==> src/rtl/cache_pkg.sv <==
// Shared state encoding and address-split width helpers for the cache controller slice.
package cache_pkg;

  typedef enum logic [2:0] {
    IDLE,
    LOOKUP,
    MEM_REQ,
    MEM_WAIT,
    FILL,
    RESP
  } state_t;

  // NUM_SETS is expected to be a power of two, at least 2.
  function automatic int unsigned set_bits(input int unsigned num_sets);
    return $clog2(num_sets);
  endfunction

  function automatic int unsigned tag_bits(input int unsigned addr_size, input int unsigned num_sets);
    return addr_size - 2 - set_bits(num_sets);
  endfunction

  function automatic int unsigned way_bits(input int unsigned num_ways);
    return (num_ways > 1) ? $clog2(num_ways) : 1;
  endfunction

  function automatic logic [31:0] sat_inc(input logic [31:0] value);
    return (value == '1) ? value : value + 32'd1;
  endfunction

endpackage

==> src/rtl/cache_controller_if.sv <==
// CPU-side request/response bus: master is the requester, slave is the cache controller.
interface cache_controller_if #(
  parameter int unsigned ADDR_SIZE = 32
);
  logic                 req_valid;
  logic                 req_ready;
  logic                 req_write;
  logic [ADDR_SIZE-1:0] req_addr;
  logic [31:0]          req_wdata;
  logic                 resp_valid;
  logic [31:0]          resp_rdata;

  modport master (
    output req_valid, req_write, req_addr, req_wdata,
    input  req_ready, resp_valid, resp_rdata
  );

  modport slave (
    input  req_valid, req_write, req_addr, req_wdata,
    output req_ready, resp_valid, resp_rdata
  );
endinterface

==> src/rtl/cache_replacement.sv <==
// Per-set round-robin victim pointers; the lowest invalid way always wins over the pointer.
module cache_replacement
  import cache_pkg::*;
#(
  parameter int unsigned NUM_SETS = 4,
  parameter int unsigned NUM_WAYS = 2
) (
  input  logic                          clk,
  input  logic                          rst,
  input  logic [set_bits(NUM_SETS)-1:0] set,
  input  logic [NUM_WAYS-1:0]           valid_flags,
  input  logic                          advance,
  output logic [way_bits(NUM_WAYS)-1:0] victim
);
  localparam int unsigned WayBits = way_bits(NUM_WAYS);

  logic [WayBits-1:0] ptr [NUM_SETS];
  logic               found;

  always_ff @(posedge clk or negedge rst) begin
    if (!rst) begin
      for (int unsigned i = 0; i < NUM_SETS; i++) begin
        ptr[i] <= '0;
      end
    end else if (advance) begin
      ptr[set] <= (ptr[set] == WayBits'(NUM_WAYS - 1)) ? '0 : ptr[set] + 1'b1;
    end
  end

  always_comb begin
    victim = ptr[set];
    found  = 1'b0;
    for (int unsigned i = 0; i < NUM_WAYS; i++) begin
      if (!found && !valid_flags[i]) begin
        victim = WayBits'(i);
        found  = 1'b1;
      end
    end
  end

endmodule

==> src/rtl/cache_controller.sv <==
// Write-through, no-write-allocate set-associative cache controller driving an external tag/data array.
module cache_controller
  import cache_pkg::*;
#(
  parameter int unsigned ADDR_SIZE  = 32,
  parameter int unsigned NUM_SETS   = 4,
  parameter int unsigned NUM_WAYS   = 2,
  parameter int unsigned BLOCK_SIZE = 32
) (
  input  logic                                     clk,
  input  logic                                     rst,
  cache_controller_if.slave                        cpu,
  output logic [way_bits(NUM_WAYS)-1:0]            way,
  output logic [set_bits(NUM_SETS)-1:0]            set,
  output logic [tag_bits(ADDR_SIZE, NUM_SETS)-1:0] tag,
  output logic                                     write_enable,
  output logic [BLOCK_SIZE-1:0]                    write_data,
  input  logic [BLOCK_SIZE-1:0]                    read_data,
  input  logic [NUM_WAYS-1:0]                      hits,
  input  logic [NUM_WAYS-1:0]                      valid_flags,
  output logic                                     mem_req_valid,
  input  logic                                     mem_req_ready,
  output logic                                     mem_req_write,
  output logic [ADDR_SIZE-1:0]                     mem_addr,
  output logic [31:0]                              mem_wdata,
  input  logic                                     mem_resp_valid,
  input  logic [31:0]                              mem_rdata,
  output logic [31:0]                              hit_count,
  output logic [31:0]                              miss_count
);
  localparam int unsigned SetBits = set_bits(NUM_SETS);
  localparam int unsigned TagBits = tag_bits(ADDR_SIZE, NUM_SETS);
  localparam int unsigned WayBits = way_bits(NUM_WAYS);

  state_t               state, state_next;
  logic                 write_q;
  logic [ADDR_SIZE-1:0] addr_q;
  logic [31:0]          wdata_q;
  logic [31:0]          rdata_q;
  logic [WayBits-1:0]   victim_q, victim, hit_way;
  logic                 hit, advance;

  assign set           = addr_q[2 +: SetBits];
  assign tag           = addr_q[ADDR_SIZE-1 -: TagBits];
  assign hit           = |hits;
  assign mem_addr      = addr_q;
  assign mem_req_write = write_q;
  assign mem_wdata     = wdata_q;
  assign cpu.resp_rdata = rdata_q;

  always_comb begin
    hit_way = '0;
    for (int unsigned i = 0; i < NUM_WAYS; i++) begin
      if (hits[i]) hit_way = WayBits'(i);
    end
  end

  cache_replacement #(
    .NUM_SETS (NUM_SETS),
    .NUM_WAYS (NUM_WAYS)
  ) u_replacement (
    .clk         (clk),
    .rst         (rst),
    .set         (set),
    .valid_flags (valid_flags),
    .advance     (advance),
    .victim      (victim)
  );

  always_ff @(posedge clk or negedge rst) begin
    if (!rst) begin
      state <= IDLE;
    end else begin
      state <= state_next;
    end
  end

  always_comb begin
    state_next     = state;
    cpu.req_ready  = 1'b0;
    cpu.resp_valid = 1'b0;
    mem_req_valid  = 1'b0;
    write_enable   = 1'b0;
    write_data     = wdata_q;
    way            = victim_q;
    advance        = 1'b0;
    unique case (state)
      IDLE: begin
        cpu.req_ready = 1'b1;
        if (cpu.req_valid) state_next = LOOKUP;
      end
      LOOKUP: begin
        way = hit_way;
        if (write_q) begin
          write_enable = hit;
          state_next   = MEM_REQ;
        end else begin
          state_next = hit ? RESP : MEM_REQ;
        end
      end
      MEM_REQ: begin
        mem_req_valid = 1'b1;
        if (mem_req_ready) state_next = MEM_WAIT;
      end
      MEM_WAIT: begin
        if (mem_resp_valid) state_next = write_q ? RESP : FILL;
      end
      FILL: begin
        write_enable = 1'b1;
        write_data   = rdata_q;
        advance      = 1'b1;
        state_next   = RESP;
      end
      RESP: begin
        cpu.resp_valid = 1'b1;
        state_next     = IDLE;
      end
      default: state_next = IDLE;
    endcase
  end

  // rdata_q doubles as the fill buffer: it holds mem_rdata through FILL and is the response word.
  always_ff @(posedge clk or negedge rst) begin
    if (!rst) begin
      write_q    <= 1'b0;
      addr_q     <= '0;
      wdata_q    <= '0;
      rdata_q    <= '0;
      victim_q   <= '0;
      hit_count  <= '0;
      miss_count <= '0;
    end else begin
      unique case (state)
        IDLE: begin
          if (cpu.req_valid) begin
            write_q <= cpu.req_write;
            addr_q  <= cpu.req_addr;
            wdata_q <= cpu.req_wdata;
          end
        end
        LOOKUP: begin
          victim_q <= victim;
          if (hit) hit_count <= sat_inc(hit_count);
          else     miss_count <= sat_inc(miss_count);
          if (write_q)  rdata_q <= '0;
          else if (hit) rdata_q <= read_data;
        end
        MEM_WAIT: begin
          if (mem_resp_valid && !write_q) rdata_q <= mem_rdata;
        end
        default: ;
      endcase
    end
  end

endmodule

==> src/flat_wrapper.sv <==
// flat-port wrapper written by rule: the top's interface ports become plain ports
module cache_controller_flat import cache_pkg::*;
#(
  parameter int unsigned ADDR_SIZE  = 32,
  parameter int unsigned NUM_SETS   = 4,
  parameter int unsigned NUM_WAYS   = 2,
  parameter int unsigned BLOCK_SIZE = 32
)
  (clk, rst, way, set, tag, write_enable, write_data, read_data, hits, valid_flags, mem_req_valid, mem_req_ready, mem_req_write, mem_addr, mem_wdata, mem_resp_valid, mem_rdata, hit_count, miss_count, cpu_req_valid, cpu_req_write, cpu_req_addr, cpu_req_wdata, cpu_req_ready, cpu_resp_valid, cpu_resp_rdata);
  cache_controller_if #(.ADDR_SIZE(ADDR_SIZE)) cpu_i ();
  input  logic clk;
  input  logic rst;
  output logic [way_bits(NUM_WAYS)-1:0] way;
  output logic [set_bits(NUM_SETS)-1:0] set;
  output logic [tag_bits(ADDR_SIZE, NUM_SETS)-1:0] tag;
  output logic write_enable;
  output logic [BLOCK_SIZE-1:0] write_data;
  input  logic [BLOCK_SIZE-1:0] read_data;
  input  logic [NUM_WAYS-1:0] hits;
  input  logic [NUM_WAYS-1:0] valid_flags;
  output logic mem_req_valid;
  input  logic mem_req_ready;
  output logic mem_req_write;
  output logic [ADDR_SIZE-1:0] mem_addr;
  output logic [31:0] mem_wdata;
  input  logic mem_resp_valid;
  input  logic [31:0] mem_rdata;
  output logic [31:0] hit_count;
  output logic [31:0] miss_count;
  input wire logic [$bits(cpu_i.req_valid)-1:0] cpu_req_valid;
  input wire logic [$bits(cpu_i.req_write)-1:0] cpu_req_write;
  input wire logic [$bits(cpu_i.req_addr)-1:0] cpu_req_addr;
  input wire logic [$bits(cpu_i.req_wdata)-1:0] cpu_req_wdata;
  output wire logic [$bits(cpu_i.req_ready)-1:0] cpu_req_ready;
  output wire logic [$bits(cpu_i.resp_valid)-1:0] cpu_resp_valid;
  output wire logic [$bits(cpu_i.resp_rdata)-1:0] cpu_resp_rdata;
  assign cpu_i.req_valid = cpu_req_valid;
  assign cpu_i.req_write = cpu_req_write;
  assign cpu_i.req_addr = cpu_req_addr;
  assign cpu_i.req_wdata = cpu_req_wdata;
  assign cpu_req_ready = cpu_i.req_ready;
  assign cpu_resp_valid = cpu_i.resp_valid;
  assign cpu_resp_rdata = cpu_i.resp_rdata;
  cache_controller #(.ADDR_SIZE(ADDR_SIZE), .NUM_SETS(NUM_SETS), .NUM_WAYS(NUM_WAYS), .BLOCK_SIZE(BLOCK_SIZE)) u_core (.clk(clk), .rst(rst), .cpu(cpu_i), .way(way), .set(set), .tag(tag), .write_enable(write_enable), .write_data(write_data), .read_data(read_data), .hits(hits), .valid_flags(valid_flags), .mem_req_valid(mem_req_valid), .mem_req_ready(mem_req_ready), .mem_req_write(mem_req_write), .mem_addr(mem_addr), .mem_wdata(mem_wdata), .mem_resp_valid(mem_resp_valid), .mem_rdata(mem_rdata), .hit_count(hit_count), .miss_count(miss_count));
endmodule
==> config.mk <==
export PLATFORM = ihp-sg13g2
export DESIGN_NAME = cache_controller_flat
export DESIGN_NICKNAME = d
export VERILOG_FILES = /design/src/rtl/cache_pkg.sv /design/src/rtl/cache_controller_if.sv /design/src/rtl/cache_replacement.sv /design/src/rtl/cache_controller.sv /design/src/flat_wrapper.sv
export SDC_FILE = /design/constraint.sdc
export NUM_CORES = 1
export LEC_CHECK = 0
export BUFFER_PORTS_ARGS = -buffer_cell sg13g2_buf_2
export CORE_ASPECT_RATIO = 1.5
export CORE_MARGIN = 17
export CORE_UTILIZATION = 50
export CTS_CLUSTER_SIZE = 6
export DETAILED_ROUTE_END_ITERATION = 8
export PLACE_DENSITY = 0.79
export SETUP_SLACK_MARGIN = 0.5
export SYNTH_ARGS = -nofsm -noshare
export SYNTH_HDL_FRONTEND = slang
export SYNTH_SLANG_ARGS = --single-unit
==> constraint.sdc <==
create_clock -name clk -period 1.8 [get_ports clk]
set_input_delay 0.36 -clock clk [delete_from_list [all_inputs] [get_ports clk]]
set_output_delay 0.36 -clock clk [all_outputs]
set_load 0.02 [all_outputs]
==> ihp-sg13g2_excerpts/config.mk <==
# From ihp-sg13g2/config.mk (excerpt)
# A value set with ?= is a default, which the design's own settings replace.
export DONT_USE_CELLS += \
sg13g2_lgcp_1 \
sg13g2_sighold \
sg13g2_slgcp_1 \
sg13g2_dfrbp_2
export MIN_ROUTING_LAYER    ?= Metal2
export MAX_ROUTING_LAYER    ?= Metal5
==> ihp-sg13g2_excerpts/tech.lef <==
# From ihp-sg13g2/lef/sg13g2_tech.lef (excerpt)
LAYER Metal1
  TYPE ROUTING ;
  DIRECTION HORIZONTAL ;
  PITCH 0.42 ;
  WIDTH 0.16 ;
END Metal1
LAYER Metal2
  TYPE ROUTING ;
  DIRECTION VERTICAL ;
  PITCH 0.48 ;
  WIDTH 0.20 ;
END Metal2
LAYER Metal3
  TYPE ROUTING ;
  DIRECTION HORIZONTAL ;
  PITCH 0.42 ;
  WIDTH 0.20 ;
END Metal3
LAYER Metal4
  TYPE ROUTING ;
  DIRECTION VERTICAL ;
  PITCH 0.48 ;
  WIDTH 0.20 ;
END Metal4
LAYER Metal5
  TYPE ROUTING ;
  DIRECTION HORIZONTAL ;
  PITCH 0.42 ;
  WIDTH 0.20 ;
END Metal5
# From ihp-sg13g2/lef/sg13g2_stdcell.lef (excerpt)
SITE CoreSite
  CLASS CORE ;
  SIZE 0.48 BY 3.78 ;
END CoreSite
==> ihp-sg13g2_excerpts/setRC.tcl <==
# From ihp-sg13g2/setRC.tcl (excerpt)
# kohm/um and pF/um, for estimates until the routed wires are extracted.
set_layer_rc -layer Metal2 -resistance 2.53519E-03 -capacitance 1.69121E-04
set_layer_rc -layer Metal3 -resistance 1.54329E-03 -capacitance 1.82832E-04
set_layer_rc -layer Metal4 -resistance 6.31424E-04 -capacitance 1.66454E-04
set_layer_rc -layer Metal5 -resistance 6.84051E-04 -capacitance 8.57431E-05
set_wire_rc -signal -resistance 2.07259E-03 -capacitance 1.73072E-04
set_wire_rc -clock -resistance 2.48603E-03 -capacitance 1.44812E-04
==> ihp-sg13g2_excerpts/cells.lib <==
/* An excerpt, not the whole library; the values are those that the flow read. Cells: for some kinds
   of gate, the type with the most instances after synthesis of the first run. Some cells of the
   worst setup path after layout of the first run are included. Delay tables are given for some arcs
   of that path, cut to the rows and columns near its slews and loads. Of an arc's conditions, only
   those that set its delay on the path are kept. Further tables are examples, with their first few
   index points only. Everything else is left out. */
/* ihp-sg13g2/lib/sg13g2_stdcell_typ_1p20V_25C.lib */
library (sg13g2_stdcell_typ_1p20V_25C) {
  delay_model : table_lookup;
  capacitive_load_unit (1,pf);
  leakage_power_unit : "1pW";
  time_unit : "1ns";
  voltage_unit : "1V";
  nom_temperature : 25;
  nom_voltage : 1.2;
  operating_conditions (sg13g2_stdcell_typ_1p20V_25C) {
    process : 1;
    temperature : 25;
    voltage : 1.2;
  }
  lu_table_template (TIMING_DELAY_7x7ds1) {
    variable_1 : input_net_transition;
    variable_2 : total_output_net_capacitance;
  }
  power_lut_template (passive_POWER_7x1ds1) {
    variable_1 : input_transition_time;
  }
  cell (sg13g2_buf_1) {
    area : 7.2576;
    cell_leakage_power : 110.317;
    pin (X) {
      direction : "output";
      function : "A";
      max_capacitance : 0.3;
    }
    pin (A) {
      direction : "input";
      capacitance : 0.00226339;
    }
  }
  cell (sg13g2_buf_16) {
    area : 45.36;
    pin (X) {
      direction : "output";
      function : "A";
      max_capacitance : 4.8;
      timing () {
        related_pin : "A";
        timing_sense : positive_unate;
        timing_type : combinational;
        cell_fall (TIMING_DELAY_7x7ds1) {
          index_1 ("0.0186, 0.0966, 0.174");
          index_2 ("0.001, 0.3744");
          values ( \
            "0.0631229, 0.12956", \
            "0.100157, 0.167888", \
            "0.124746, 0.194519" \
          );
        }
      }
    }
    pin (A) {
      direction : "input";
      capacitance : 0.0170499;
    }
  }
  cell (sg13g2_buf_2) {
    area : 9.072;
    pin (X) {
      direction : "output";
      function : "A";
      max_capacitance : 0.6;
      timing () {
        related_pin : "A";
        timing_sense : positive_unate;
        timing_type : combinational;
        cell_rise (TIMING_DELAY_7x7ds1) {
          index_1 ("0.0186, 0.0966");
          index_2 ("0.001, 0.0468, 0.078");
          values ( \
            "0.0560683, 0.126202, 0.169967", \
            "0.0935084, 0.164723, 0.20844" \
          );
        }
      }
    }
    pin (A) {
      direction : "input";
      capacitance : 0.00261926;
    }
  }
  cell (sg13g2_buf_8) {
    area : 23.5872;
    pin (X) {
      direction : "output";
      function : "A";
      max_capacitance : 2.4;
      timing () {
        related_pin : "A";
        timing_sense : positive_unate;
        timing_type : combinational;
        cell_fall (TIMING_DELAY_7x7ds1) {
          index_1 ("0.0186, 0.0966, 0.174");
          index_2 ("0.001, 0.1872, 0.312");
          values ( \
            "0.0630408, 0.128584, 0.164302", \
            "0.100198, 0.166951, 0.202729", \
            "0.124937, 0.193854, 0.229647" \
          );
        }
      }
    }
    pin (A) {
      direction : "input";
      capacitance : 0.00856578;
    }
  }
  cell (sg13g2_dfrbpq_1) {
    area : 48.9888;
    cell_leakage_power : 510.516;
    pin (Q) {
      direction : "output";
      function : "IQ";
      max_capacitance : 0.3;
    }
    pin (CLK) {
      direction : "input";
      capacitance : 0.00276968;
      internal_power () {
        rise_power (passive_POWER_7x1ds1) {
          index_1 ("0.0186, 0.0966, 0.174");
          values ( \
            "0.0110468, 0.0106605, 0.0106869" \
          );
        }
      }
    }
    pin (D) {
      direction : "input";
      capacitance : 0.00141962;
    }
    pin (RESET_B) {
      direction : "input";
      capacitance : 0.00508666;
    }
    ff (IQ,IQN) {
      clear : "RESET_B'";
      clocked_on : "CLK";
      next_state : "D";
    }
  }
  cell (sg13g2_dfrbpq_2) {
    area : 50.8032;
    pin (Q) {
      direction : "output";
      function : "IQ";
      max_capacitance : 0.6;
      timing () {
        related_pin : "CLK";
        timing_sense : non_unate;
        timing_type : rising_edge;
        cell_fall (TIMING_DELAY_7x7ds1) {
          index_1 ("0.0186, 0.0966");
          index_2 ("0.001, 0.0468");
          values ( \
            "0.166796, 0.229169", \
            "0.204373, 0.266674" \
          );
        }
      }
    }
    pin (CLK) {
      direction : "input";
      capacitance : 0.00277906;
    }
    pin (D) {
      direction : "input";
      capacitance : 0.00142328;
    }
    pin (RESET_B) {
      direction : "input";
      capacitance : 0.00513072;
    }
    ff (IQ,IQN) {
      clear : "RESET_B'";
      clocked_on : "CLK";
      next_state : "D";
    }
  }
  cell (sg13g2_mux2_1) {
    area : 18.144;
    cell_leakage_power : 246.339;
    pin (X) {
      direction : "output";
      function : "(!S*A0)+(S*A1)";
      max_capacitance : 0.3;
      timing () {
        related_pin : "S";
        timing_sense : negative_unate;
        timing_type : combinational;
        when : "(A0 * !A1)";
        cell_rise (TIMING_DELAY_7x7ds1) {
          index_1 ("0.0186, 0.0966");
          index_2 ("0.001, 0.0234, 0.039");
          values ( \
            "0.115562, 0.184804, 0.228487", \
            "0.148863, 0.218209, 0.261906" \
          );
        }
      }
    }
    pin (A0) {
      direction : "input";
      capacitance : 0.00278055;
    }
    pin (A1) {
      direction : "input";
      capacitance : 0.00288461;
    }
    pin (S) {
      direction : "input";
      capacitance : 0.00505031;
    }
  }
  cell (sg13g2_nand2_2) {
    area : 10.8864;
    pin (Y) {
      direction : "output";
      function : "!(A*B)";
      max_capacitance : 0.6;
      timing () {
        related_pin : "A";
        timing_sense : negative_unate;
        timing_type : combinational;
        cell_fall (TIMING_DELAY_7x7ds1) {
          index_1 ("0.0186, 0.0966");
          index_2 ("0.001, 0.0468");
          values ( \
            "0.027759, 0.128487", \
            "0.0486642, 0.169885" \
          );
        }
      }
    }
    pin (A) {
      direction : "input";
      capacitance : 0.00559162;
    }
    pin (B) {
      direction : "input";
      capacitance : 0.00571313;
    }
  }
  cell (sg13g2_nor2_2) {
    area : 10.8864;
    pin (Y) {
      direction : "output";
      function : "!(A+B)";
      max_capacitance : 0.3;
      timing () {
        related_pin : "B";
        timing_sense : negative_unate;
        timing_type : combinational;
        cell_rise (TIMING_DELAY_7x7ds1) {
          index_1 ("0.0186, 0.0966");
          index_2 ("0.001, 0.0234");
          values ( \
            "0.0310609, 0.0993172", \
            "0.0515849, 0.133242" \
          );
        }
      }
    }
    pin (A) {
      direction : "input";
      capacitance : 0.00580332;
    }
    pin (B) {
      direction : "input";
      capacitance : 0.00560432;
    }
  }
}
# == The excerpt's cells in the synthesized netlist of the first run ==
# synth_cell_usage
lib_cell,n,total_area_um2
dfrbpq_1,169,8279.1
mux2_1,105,1905.1
buf_1,71,515.3
buf_2,3,27.2
nand2_2,2,21.8
buf_16,1,45.4
buf_8,1,23.6
types not in the excerpt (25),439,4135.0
all cells,791,14952.5

# == Worst setup path after layout of the first run, arc by arc ==
# Loads are pin plus wire capacitance. Wire resistance can move a delay away from a plain table lookup.
# layout_path_start
path_kind,reg-to-output
launch_clk_at_ns,0.3745
# layout_path_arcs
lib_cell,arc,edges,wire_delay_in_ns,input_transition_ns,output_load_pF,arc_delay_ns,t_out_ns
dfrbpq_2,CLK to Q,rise to fall,0.0000,0.0263,0.0156,0.1903,0.5648
buf_8,A to X,fall to fall,0.0001,0.0368,0.0103,0.0750,0.6399
nor2_2,B to Y,fall to rise,0.0001,0.0201,0.0124,0.0663,0.7063
nand2_2,A to Y,rise to fall,0.0002,0.0692,0.0147,0.0753,0.7818
buf_8,A to X,fall to fall,0.0001,0.0611,0.0770,0.1093,0.8912
buf_16,A to X,fall to fall,0.0021,0.0445,0.0547,0.0847,0.9779
mux2_1,S to X,fall to rise,0.0017,0.0264,0.0078,0.1400,1.1197
buf_2,A to X,rise to rise,0.0001,0.0498,0.0258,0.1090,1.2288
# layout_path_end
t_arrival_ns,1.2292
required_time_ns,1.4400
setup_slack_ns,0.2108

==> results of run 1 <==
[flip-flops by register name, indices dropped and copies added, names as in the netlist]
name	flops
u_core.mem_req_write	1
u_core.miss_count	32
u_core.mem_addr	32
u_core.u_replacement.ptr	4
u_core.cpu.resp_rdata	32
u_core.victim_q	1
u_core.mem_wdata	32
u_core.hit_count	32
u_core.state	3
[worst max-delay path: cells and delay by family (launching register included)]
family	cells	cell delay [ns]
buf+inv	4	0.37
flops	1	0.19
simple gates	2	0.15
mux	1	0.14
[final cells by class]
class	count	area (um^2)	share of cell area
repair buffers	531	5650	0.258
multi-input cells	494	6090	0.278
inverters	50	276	0.0126
flip-flops and latches	169	8310	0.380
clock inverters	9	49.0	0.00224
clock buffers	50	1510	0.0691
[stage by stage]
| stage | hold slack [ns] | worst slack, ns | utilization | power [uW] | cells |
|---|---|---|---|---|---|
| after floorplan | 0.256 | 0.405 | - | 10400 | 791 |
| after global placement | 0.269 | 0.209 | 0.632 | 12600 | 1170 |
| after detailed placement | 0.273 | 0.145 | 0.632 | 12700 | 1170 |
| after CTS | 0.161 | 0.233 | 0.713 | 17100 | 1267 |
| after global routing | 0.109 | 0.0903 | 0.749 | 18500 | 1303 |
| final | 0.170 | 0.211 | 0.749 | 17900 | 1303 |
[cell usage in the layout (no fill, tap or decap), types with 11 or more instances in the layout]
cell / count
buf_2: 387
dfrbpq_1: 152
mux2_1: 105
buf_1: 86
buf_8: 79
inv_1: 57
nand2_1: 56
a21oi_1: 51
o21ai_1: 40
nor3_1: 34
xnor2_1: 27
nand3_1: 24
buf_16: 24
nand4_1: 18
nor3_2: 17
nor2_1: 17
dfrbpq_2: 17
nor4_2: 16
xor2_1: 15
and2_1: 12
nand2_2: 11
and3_1: 11
[per-layer routing]
metal	global-route usage	vias up
Metal5	0	-
Metal4	0.00351	0
Metal2	0.311	3555
Metal1	-	3847
Metal3	0.175	204
[logic make-up (layout without fill, tap and decap cells)]
kind of cell	after synthesis	after routing	share of synthesized area
buffers and inverters	128	640	0.0610
DFF	169	169	0.554
and+or+nand+nor	249	249	0.155
xor gates and xnor gates	42	42	0.0408
AOI/OAI and AO/OA	97	97	0.0598
muxes	106	106	0.130
[what timing repair did]
item / in CTS / in global routing
setup buffers: 38 / 36
resized for setup: 75 / 113
pin swaps: 20 / 34
hold buffers: 0 / 0
endpoints found under the setup margin: 146 / 185
[final timing paths]
path | from | endpoint | slack, ns
min reg2reg | u_core.u_replacement.ptr[3] | u_core.u_replacement.ptr[3] | 0.28
max in group asynchronous | rst | u_core.miss_count[14] | 0.98
max reg2reg | u_core.state[1] | u_core.miss_count[29] | 0.25
max | u_core.state[1] | write_data[18] | 0.21
min | valid_flags[0] | u_core.victim_q | 0.17
min in group asynchronous | rst | u_core.hit_count[3] | 0.26
[report_power, final]
part           switching, uW  internal [uW]
Combinational           3140           3350
Clock                   1250           2660
Sequential               719           6750
==> run_results.csv, run 1 <==
group,metric,value,unit
status,status,"finished, violations left",
status,failed_checks,"fanout limit",
min_path,hold_class,"in -> reg",
detailed_routing,drc,0,
logic_synthesis,netlist_instances,791,
critical_path,worst-endpoint-required,1.44,ns
detailed_routing,first_iter_violations,454,
placement,place.detailed.hpwl,30000,um
detailed_routing,antenna_left,0,
critical_path,max_stage_delay,0.19,ns
critical_path,critPathMostFrequentCell,"buf_8",
sta,drv_fanout,1,
logic_synthesis,yosysSeqAreaShare,0.554,
clock_network,insertion_delay,0.38,ns
detailed_routing,wire_per_inst,30.9,um
final_layout,fillCellCount,1188,
global_route,grt_pass1_wl,57800,um
placement,dpl_cell_area,0.0185,mm^2
detailed_routing,wl_metal3,17100,um
logic_synthesis,synth_area,0.0150,mm^2
placement,gp_congestion,0.599,
global_route,grt-ovfl-total,0,
logic_synthesis,syn_nets,929,
sta,maxSlewViolCount,0,
final_layout,fin_nets,1433,
critical_path,reg2reg_depth,11,
critical_path,cpMaxStageDelayCell,"dfrbpq_2",
floorplanning,dieArea,0.0431,mm^2
global_route,antenna_found_initial,0,
floorplanning,die_y,246,um
sta,min_period_over_period,0.883,
detailed_routing,vias,7606,
critical_path,cp_cell_sequence,"buf_8 > nor2_2 > nand2_2 > buf_8 > buf_16 > mux2_1 > buf_2",
clock_network,numCtsBuffers,49,
min_path,holdPathStages,3,
sta,fin_crit,1.59,ns
detailed_routing,drt-vias-per-instance,5.84,
final_layout,final_area,0.0219,mm^2
sta,slew_headroom,0.881,
detailed_routing,drt-metal2-wl,21400,um
logic_synthesis,synth_top_area_cell,"dfrbpq_1",
floorplanning,ioPinCount,366,
sta,tns,0,ns
logic_synthesis,synthFlopType,"dfrbpq_1",
clock_network,htreeDepth,5,
floorplanning,rows,55,
critical_path,arrival,1.23,ns
logic_synthesis,yosysWarnings,1,
sta,max_freq,629,MHz
logic_synthesis,synth_area_leaders,"dfrbpq_1 55%, mux2_1 13%, buf_1 3.4%",
clock_network,cts_buffer_depth,3,
logic_synthesis,ys_types,32,
critical_path,cp-end-kind,"output pin",
power_and_ir_drop,p_per_area,816,mW/mm^2
power_and_ir_drop,leakagePower,0.669,uW
floorplanning,core_area,0.0292,mm^2
logic_synthesis,yosysMostFrequentCell,"dfrbpq_1",
critical_path,critPathLaunchType,"flip-flop",
floorplanning,start_util,0.511,
detailed_routing,top_layer_used,"Metal4",
global_route,grt_max_degree,17,
final_layout,antenna_cells,0,
detailed_routing,drtPass1Iterations,5,
critical_path,crit_path_max_fanout,7,
floorplanning,die_w,175,um
clock_network,clock_sinks,169,
critical_path,crit_type,"reg -> out",
power_and_ir_drop,ir_worst_vdd,24100,uV
sta,finalSetupViolations,0,
sta,skew,0.0208,ns
logic_synthesis,ys_top_cells_by_count,"169 x dfrbpq_1, 105 x mux2_1, 71 x buf_1",
logic_synthesis,syn_avg_cell_area,18.9,um^2
clock_network,cts-root-buf,"buf_8",
final_layout,final_layout_size_suffix_gt1_frac,0.445,
floorplanning,tap_cells,0,
placement,io_buffers,365,
clock_network,path_clk_slew,0.03,ns
detailed_routing,dr_wl_metal4,1660,um
clock_network,tritoncts,"done",
global_route,grt_pass1_vias,7525,
detailed_routing,drt-total-wl,40200,um
flow_run,drv_cap,0,
sta,rsz0062_at_grt,"yes",
logic_synthesis,yosys_register_bits,169,
final_layout,area_growth,46.4,%
global_route,grt.total_usage,0.119,
logic_synthesis,synth_top_area_frac,0.554,
sta,hold_violations,0,
sta,tightest_slew,0.300,ns
Power figures use the tool's default switching activity.
==> run 2, diff against run 1 <==
- CAP_MARGIN: not set -> 20
- PLACE_DENSITY: 0.79 -> not set
- PLACE_DENSITY_LB_ADDON: not set -> 0.3
==> run_results.csv, run 2 (synthesis results as in run 1) <==
group,metric,value,unit
sta,slew_headroom,0.877,
placement,gp_congestion,0.599,
power_and_ir_drop,p_per_area,809,mW/mm^2
power_and_ir_drop,p_seq_frac,0.427,
global_route,grt_pass1_wl,57200,um
detailed_routing,first_iter_violations,519,
status,status,"finished, violations left",
floorplanning,ioPinCount,366,
status,failed_checks,"fanout limit",
power_and_ir_drop,leakagePower,0.685,uW
min_path,worstHoldStart,"valid_flags[0]",
global_route,grt_pass1_vias,7430,
sta,rsz0062_at_grt,"yes",
final_layout,regArea,0.00830,mm^2
sta,fin_crit,1.52,ns
sta,tightest_slew,0.308,ns
placement,io_buffers,365,
placement,dpl.cell_count,1174,
critical_path,critPathLaunchType,"flip-flop",
clock_network,clock_sinks,169,
floorplanning,die_y,246,um
power_and_ir_drop,p_int,12400,uW
power_and_ir_drop,p_sw_frac,0.287,
global_route,grt.total_usage,0.118,
final_layout,final_area,0.0216,mm^2
floorplanning,tap_cells,0,
clock_network,tritoncts,"done",
floorplanning,die_w,175,um
clock_network,insertion_delay,0.37,ns
final_layout,layout_common_cells,"375 x buf_2, 155 x dfrbpq_1, 105 x mux2_1, 84 x buf_1, 68 x buf_8",
floorplanning,dieArea,0.0431,mm^2
final_layout,fillCellCount,1192,
floorplanning,rows,55,
critical_path,crit_path_max_fanout,8,
power_and_ir_drop,p_sw,5000,uW
global_route,antenna_found_initial,0,
final_layout,multiInputGateArea,0.00609,mm^2
min_path,hold_class,"in -> reg",
sta,skew,0.00734,ns
placement,preCtsSetupSlack,0.230,ns
global_route,grt-ovfl-total,0,
sta,fin_ws,0.283,ns
placement,dpl_cell_area,0.0185,mm^2
clock_network,path_clk_slew,0.03,ns
critical_path,cp-end-kind,"output pin",
critical_path,critPathLaunch,"u_core.state[1]",
clock_network,numCtsBuffers,49,
final_layout,antenna_cells,0,
clock_network,htreeDepth,5,
critical_path,r2r_start,"u_core.state[0]",
clock_network,postCtsHoldBufs,0,
critical_path,worst-endpoint-required,1.44,ns
detailed_routing,drt-total-wl,39600,um
final_layout,final_common_cell,"buf_2",
detailed_routing,wire_per_inst,30.7,um
power_and_ir_drop,combPwrFrac,0.350,
final_layout,fin_nets,1421,
final_layout,area_growth,44.3,%
sta,hold_violations,0,
floorplanning,start_util,0.511,
sta,tns,0,ns
detailed_routing,drt-vias-per-instance,5.78,
power_and_ir_drop,p_clk_frac,0.223,
final_layout,final_layout_size_suffix_gt1_frac,0.437,
final_layout,fin_cells,1290,
sta,maxSlewViolCount,0,
sta,whs,0.167,ns
global_route,grt_max_degree,17,
critical_path,crit_type,"reg -> out",
floorplanning,core_area,0.0292,mm^2
critical_path,ff2ff_setup_slack,0.37,ns
detailed_routing,drc,0,
power_and_ir_drop,ir_worst_vdd,12400,uV
sta,drv_fanout,1,
detailed_routing,antenna_left,0,
sta,max_freq,659,MHz
detailed_routing,vias,7457,
critical_path,arrival,1.16,ns
clock_network,cts_buffer_depth,3,
flow_run,drv_cap,0,
sta,min_period_over_period,0.843,
detailed_routing,drtPass1Iterations,4,
clock_network,cts-root-buf,"buf_8",
sta,finalSetupViolations,0,
placement,place.detailed.hpwl,30100,um
-- run 2: cell types whose count changed in the layout (fill, tap and decap cells not counted), moves of 2 or more --
| cell | before | now |
|---|---|---|
| a21oi_1 | 51 | 48 |
| nand2_2 | 11 | 8 |
| buf_4 | 5 | 20 |
| and2_2 | 6 | 3 |
| buf_16 | 24 | 21 |
| buf_1 | 86 | 84 |
| nand2_1 | 56 | 59 |
| buf_8 | 79 | 68 |
| and2_1 | 12 | 15 |
| buf_2 | 387 | 375 |
| dfrbpq_1 | 152 | 155 |
| a21oi_2 | 2 | 5 |
| dfrbpq_2 | 17 | 14 |
-- run 2: repair_timing --
action	CTS	global route
pin swaps	10	39
setup buffers	26	32
endpoints found under the setup margin	155	150
gates resized for setup	62	101
-- run 2: through the flow --
step	utilization	total power, uW
2_1_floorplan	-	10400
3_3_place_gp	0.632	12500
3_5_place_dp	0.632	12600
4_1_cts	0.708	17000
5_1_grt	0.738	18100
6_report	0.738	17500
-- run 2: power by group through the flow --
stage	registers [uW]	clock network, uW	logic, uW
after CTS	7440	3920	5600
final	7440	3900	6110
after global placement	7440	0	5050
after detailed placement	7470	0	5140
after floorplan	7850	0	2580
after global routing	7560	4100	6470
-- run 2: layout make-up --
| cell class | count | area share |
|---|---|---|
| Inverter | 50 | 0.0128 |
| Multi-Input combinational cell | 494 | 0.282 |
| Sequential cell | 169 | 0.385 |
| Timing Repair Buffer | 519 | 0.248 |
| Clock inverter | 9 | 0.00227 |
| Clock buffer | 49 | 0.0697 |
-- run 2: worst max-delay path: stages, from the launching register on --
cell	delay, ns
dfrbpq_2	0.19
nor2_2	0.07
nand2_2	0.08
buf_8	0.11
buf_16	0.08
mux2_1	0.16
buf_8	0.09
-- run 2: worst paths after layout --
path                                                     to  cells past startpoint
max in group asynchronous               u_core.mem_addr[26]                      3
worst max-delay path                         write_data[11]                      6
worst max register to register         u_core.hit_count[27]                     12
worst min-delay path                        u_core.victim_q                      3
worst min register to register  u_core.u_replacement.ptr[2]                      1
min in group asynchronous              u_core.hit_count[31]                      1
-- run 2: per-layer routing --
metal / wire [um] / vias up / share of wire / track usage
Metal1: - / 3838 / - / -
Metal3: 17200 / 164 / 0.43 / 0.180
Metal4: 888 / 0 / 0.022 / 0.000620
Metal5: 0 / - / 0 / 0
Metal2: 21500 / 3455 / 0.54 / 0.304
==> run 3, diff against run 2 <==
- CORE_UTILIZATION: 50 -> 45
- clock period: 1.8 -> 1.3 ns (I/O delays scaled with it)
==> run_results.csv, run 3 (synthesis results as in run 1) <==
group,metric,value,unit
detailed_routing,wl_metal3,17900,um
sta,finalSetupViolations,80,
placement,gp_congestion,0.655,
global_route,grt_pass1_wl,58300,um
final_layout,multiInputGateArea,0.00633,mm^2
floorplanning,tap_cells,0,
critical_path,critPathLaunchType,"flip-flop",
sta,maxSlewViolCount,0,
final_layout,fin_cells,1361,
placement,dpl.cell_count,1216,
final_layout,antenna_cells,0,
global_route,metal3_usage,0.175,
critical_path,ff2ff_setup_slack,-0.13,ns
sta,fin_crit,1.47,ns
floorplanning,rows,58,
floorplanning,dieArea,0.0470,mm^2
placement,preCtsSetupSlack,-0.0785,ns
clock_network,tritoncts,"done",
final_layout,final_common_cell,"buf_2",
global_route,antenna_found_initial,0,
sta,rsz0062_at_grt,"yes",
power_and_ir_drop,p_per_area,1120,mW/mm^2
detailed_routing,drt-total-wl,39900,um
detailed_routing,drtPass1Iterations,5,
final_layout,fillCellCount,1400,
min_path,hold_class,"in -> reg",
floorplanning,core_area,0.0325,mm^2
detailed_routing,drc,0,
global_route,grt-ovfl-total,0,
global_route,use_metal2,0.271,
critical_path,r2r_start,"u_core.state[0]",
global_route,grt_max_degree,17,
clock_network,cts-root-buf,"buf_8",
final_layout,regArea,0.00834,mm^2
sta,skew,0.00708,ns
sta,max_freq,678,MHz
global_route,grt.busiest_layer,"Metal2",
sta,tightest_slew,0.268,ns
floorplanning,die_w,183,um
final_layout,layout_common_cells,"355 x buf_2, 145 x buf_1, 137 x dfrbpq_1, 106 x buf_8, 73 x mux2_1",
critical_path,reg2reg_depth,12,
detailed_routing,drt-vias-per-instance,5.52,
critical_path,worst-endpoint-required,1.04,ns
global_route,grt.total_usage,0.109,
critical_path,r2r-end,"u_core.hit_count[27]",
clock_network,clock_sinks,169,
sta,slew_headroom,0.893,
status,status,"finished, violations left",
global_route,grt_pass1_vias,7901,
clock_network,insertion_delay,0.37,ns
clock_network,cts_buffer_depth,3,
flow_run,drv_cap,0,
critical_path,arrival,1.21,ns
sta,fin_ws,-0.175,ns
status,failed_checks,"fanout limit, setup timing",
sta,hold_violations,0,
detailed_routing,drt-metal2-wl,21100,um
floorplanning,ioPinCount,366,
placement,io_buffers,365,
detailed_routing,dr_wl_metal4,918,um
min_path,holdPathStages,2,
final_layout,fin_nets,1487,
placement,place.detailed.hpwl,29900,um
critical_path,crit_path_max_fanout,5,
detailed_routing,antenna_left,0,
detailed_routing,vias,7511,
clock_network,path_clk_slew,0.03,ns
critical_path,crit_type,"reg -> out",
detailed_routing,first_iter_violations,338,
sta,drv_fanout,1,
floorplanning,start_util,0.460,
clock_network,postCtsHoldBufs,0,
power_and_ir_drop,ir_worst_vdd,26000,uV
critical_path,cp-end-kind,"output pin",
clock_network,numCtsBuffers,49,
floorplanning,die_y,257,um
detailed_routing,wire_per_inst,29.3,um
final_layout,final_layout_size_suffix_gt1_frac,0.494,
sta,min_period_over_period,1.13,
power_and_ir_drop,leakagePower,0.828,uW
min_path,holdPathEnd,"u_core.mem_wdata[14]",
global_route,grtUsagemetal4,0.00115,
final_layout,area_growth,53.3,%
clock_network,htreeDepth,5,
min_path,worstHoldStart,"cpu_req_wdata[14]",
-- run 3: worst max-delay path by stage --
stage / cells past startpoint / slack [ns] / end / startpoint
5_1_grt: 7 / -0.25 / write_data[24] / u_core.state[1]
2_1_floorplan: 6 / 0.005 / u_core.miss_count[30] / hits[0]
6_report: 7 / -0.17 / write_data[31] / u_core.state[1]
3_3_place_gp: 7 / -0.05 / u_core.miss_count[27] / hits[0]
3_5_place_dp: 7 / -0.08 / u_core.miss_count[27] / hits[0]
4_1_cts: 7 / -0.19 / write_data[9] / u_core.state[1]
-- run 3: repair_timing --
action,in CTS,in global routing
gates resized for setup,121,52
pin swaps,43,31
endpoints found under the setup margin,394,397
setup buffers,53,29
-- run 3: layout make-up --
type                            count  area share
Clock buffer                       54      0.0672
Sequential cell                   169       0.364
Inverter                           50      0.0120
Timing Repair Buffer              585       0.279
Clock inverter                      9     0.00214
Multi-Input combinational cell    494       0.276
-- run 3: critical path: stages (launching register included) --
cell and delay, ns:
dfrbpq_2 0.19, buf_8 0.08, nor2_2 0.07, nand2_2 0.08, buf_8 0.11, buf_2 0.09
mux2_2 0.15, buf_8 0.09
-- run 3: per-stage QoR --
step                      hold slack (ns)  total power (uW)  utilization  TNS, ns  instance area [um^2]
after floorplan                     0.256             15600            -        0                 16100
after global placement              0.266             17900        0.595   -0.250                 19400
after detailed placement            0.268             18100        0.595   -0.617                 19400
after CTS                          0.0372             25200        0.688    -6.73                 22400
after global routing               0.0505             26600        0.705   -15.48                 22900
final                              0.0855             25700        0.705    -7.49                 22900
-- run 3: per-layer routing --
layer / vias up / share of wire
Metal2: 3419 / 0.53
Metal4: 2 / 0.023
Metal3: 136 / 0.45
Metal5: - / 0.00035
Metal1: 3954 / -
-- run 3: power by group --
group	internal, uW	switching, uW
registers	9360	991
logic	5350	4480
clock network	3710	1770
total	18400	7240
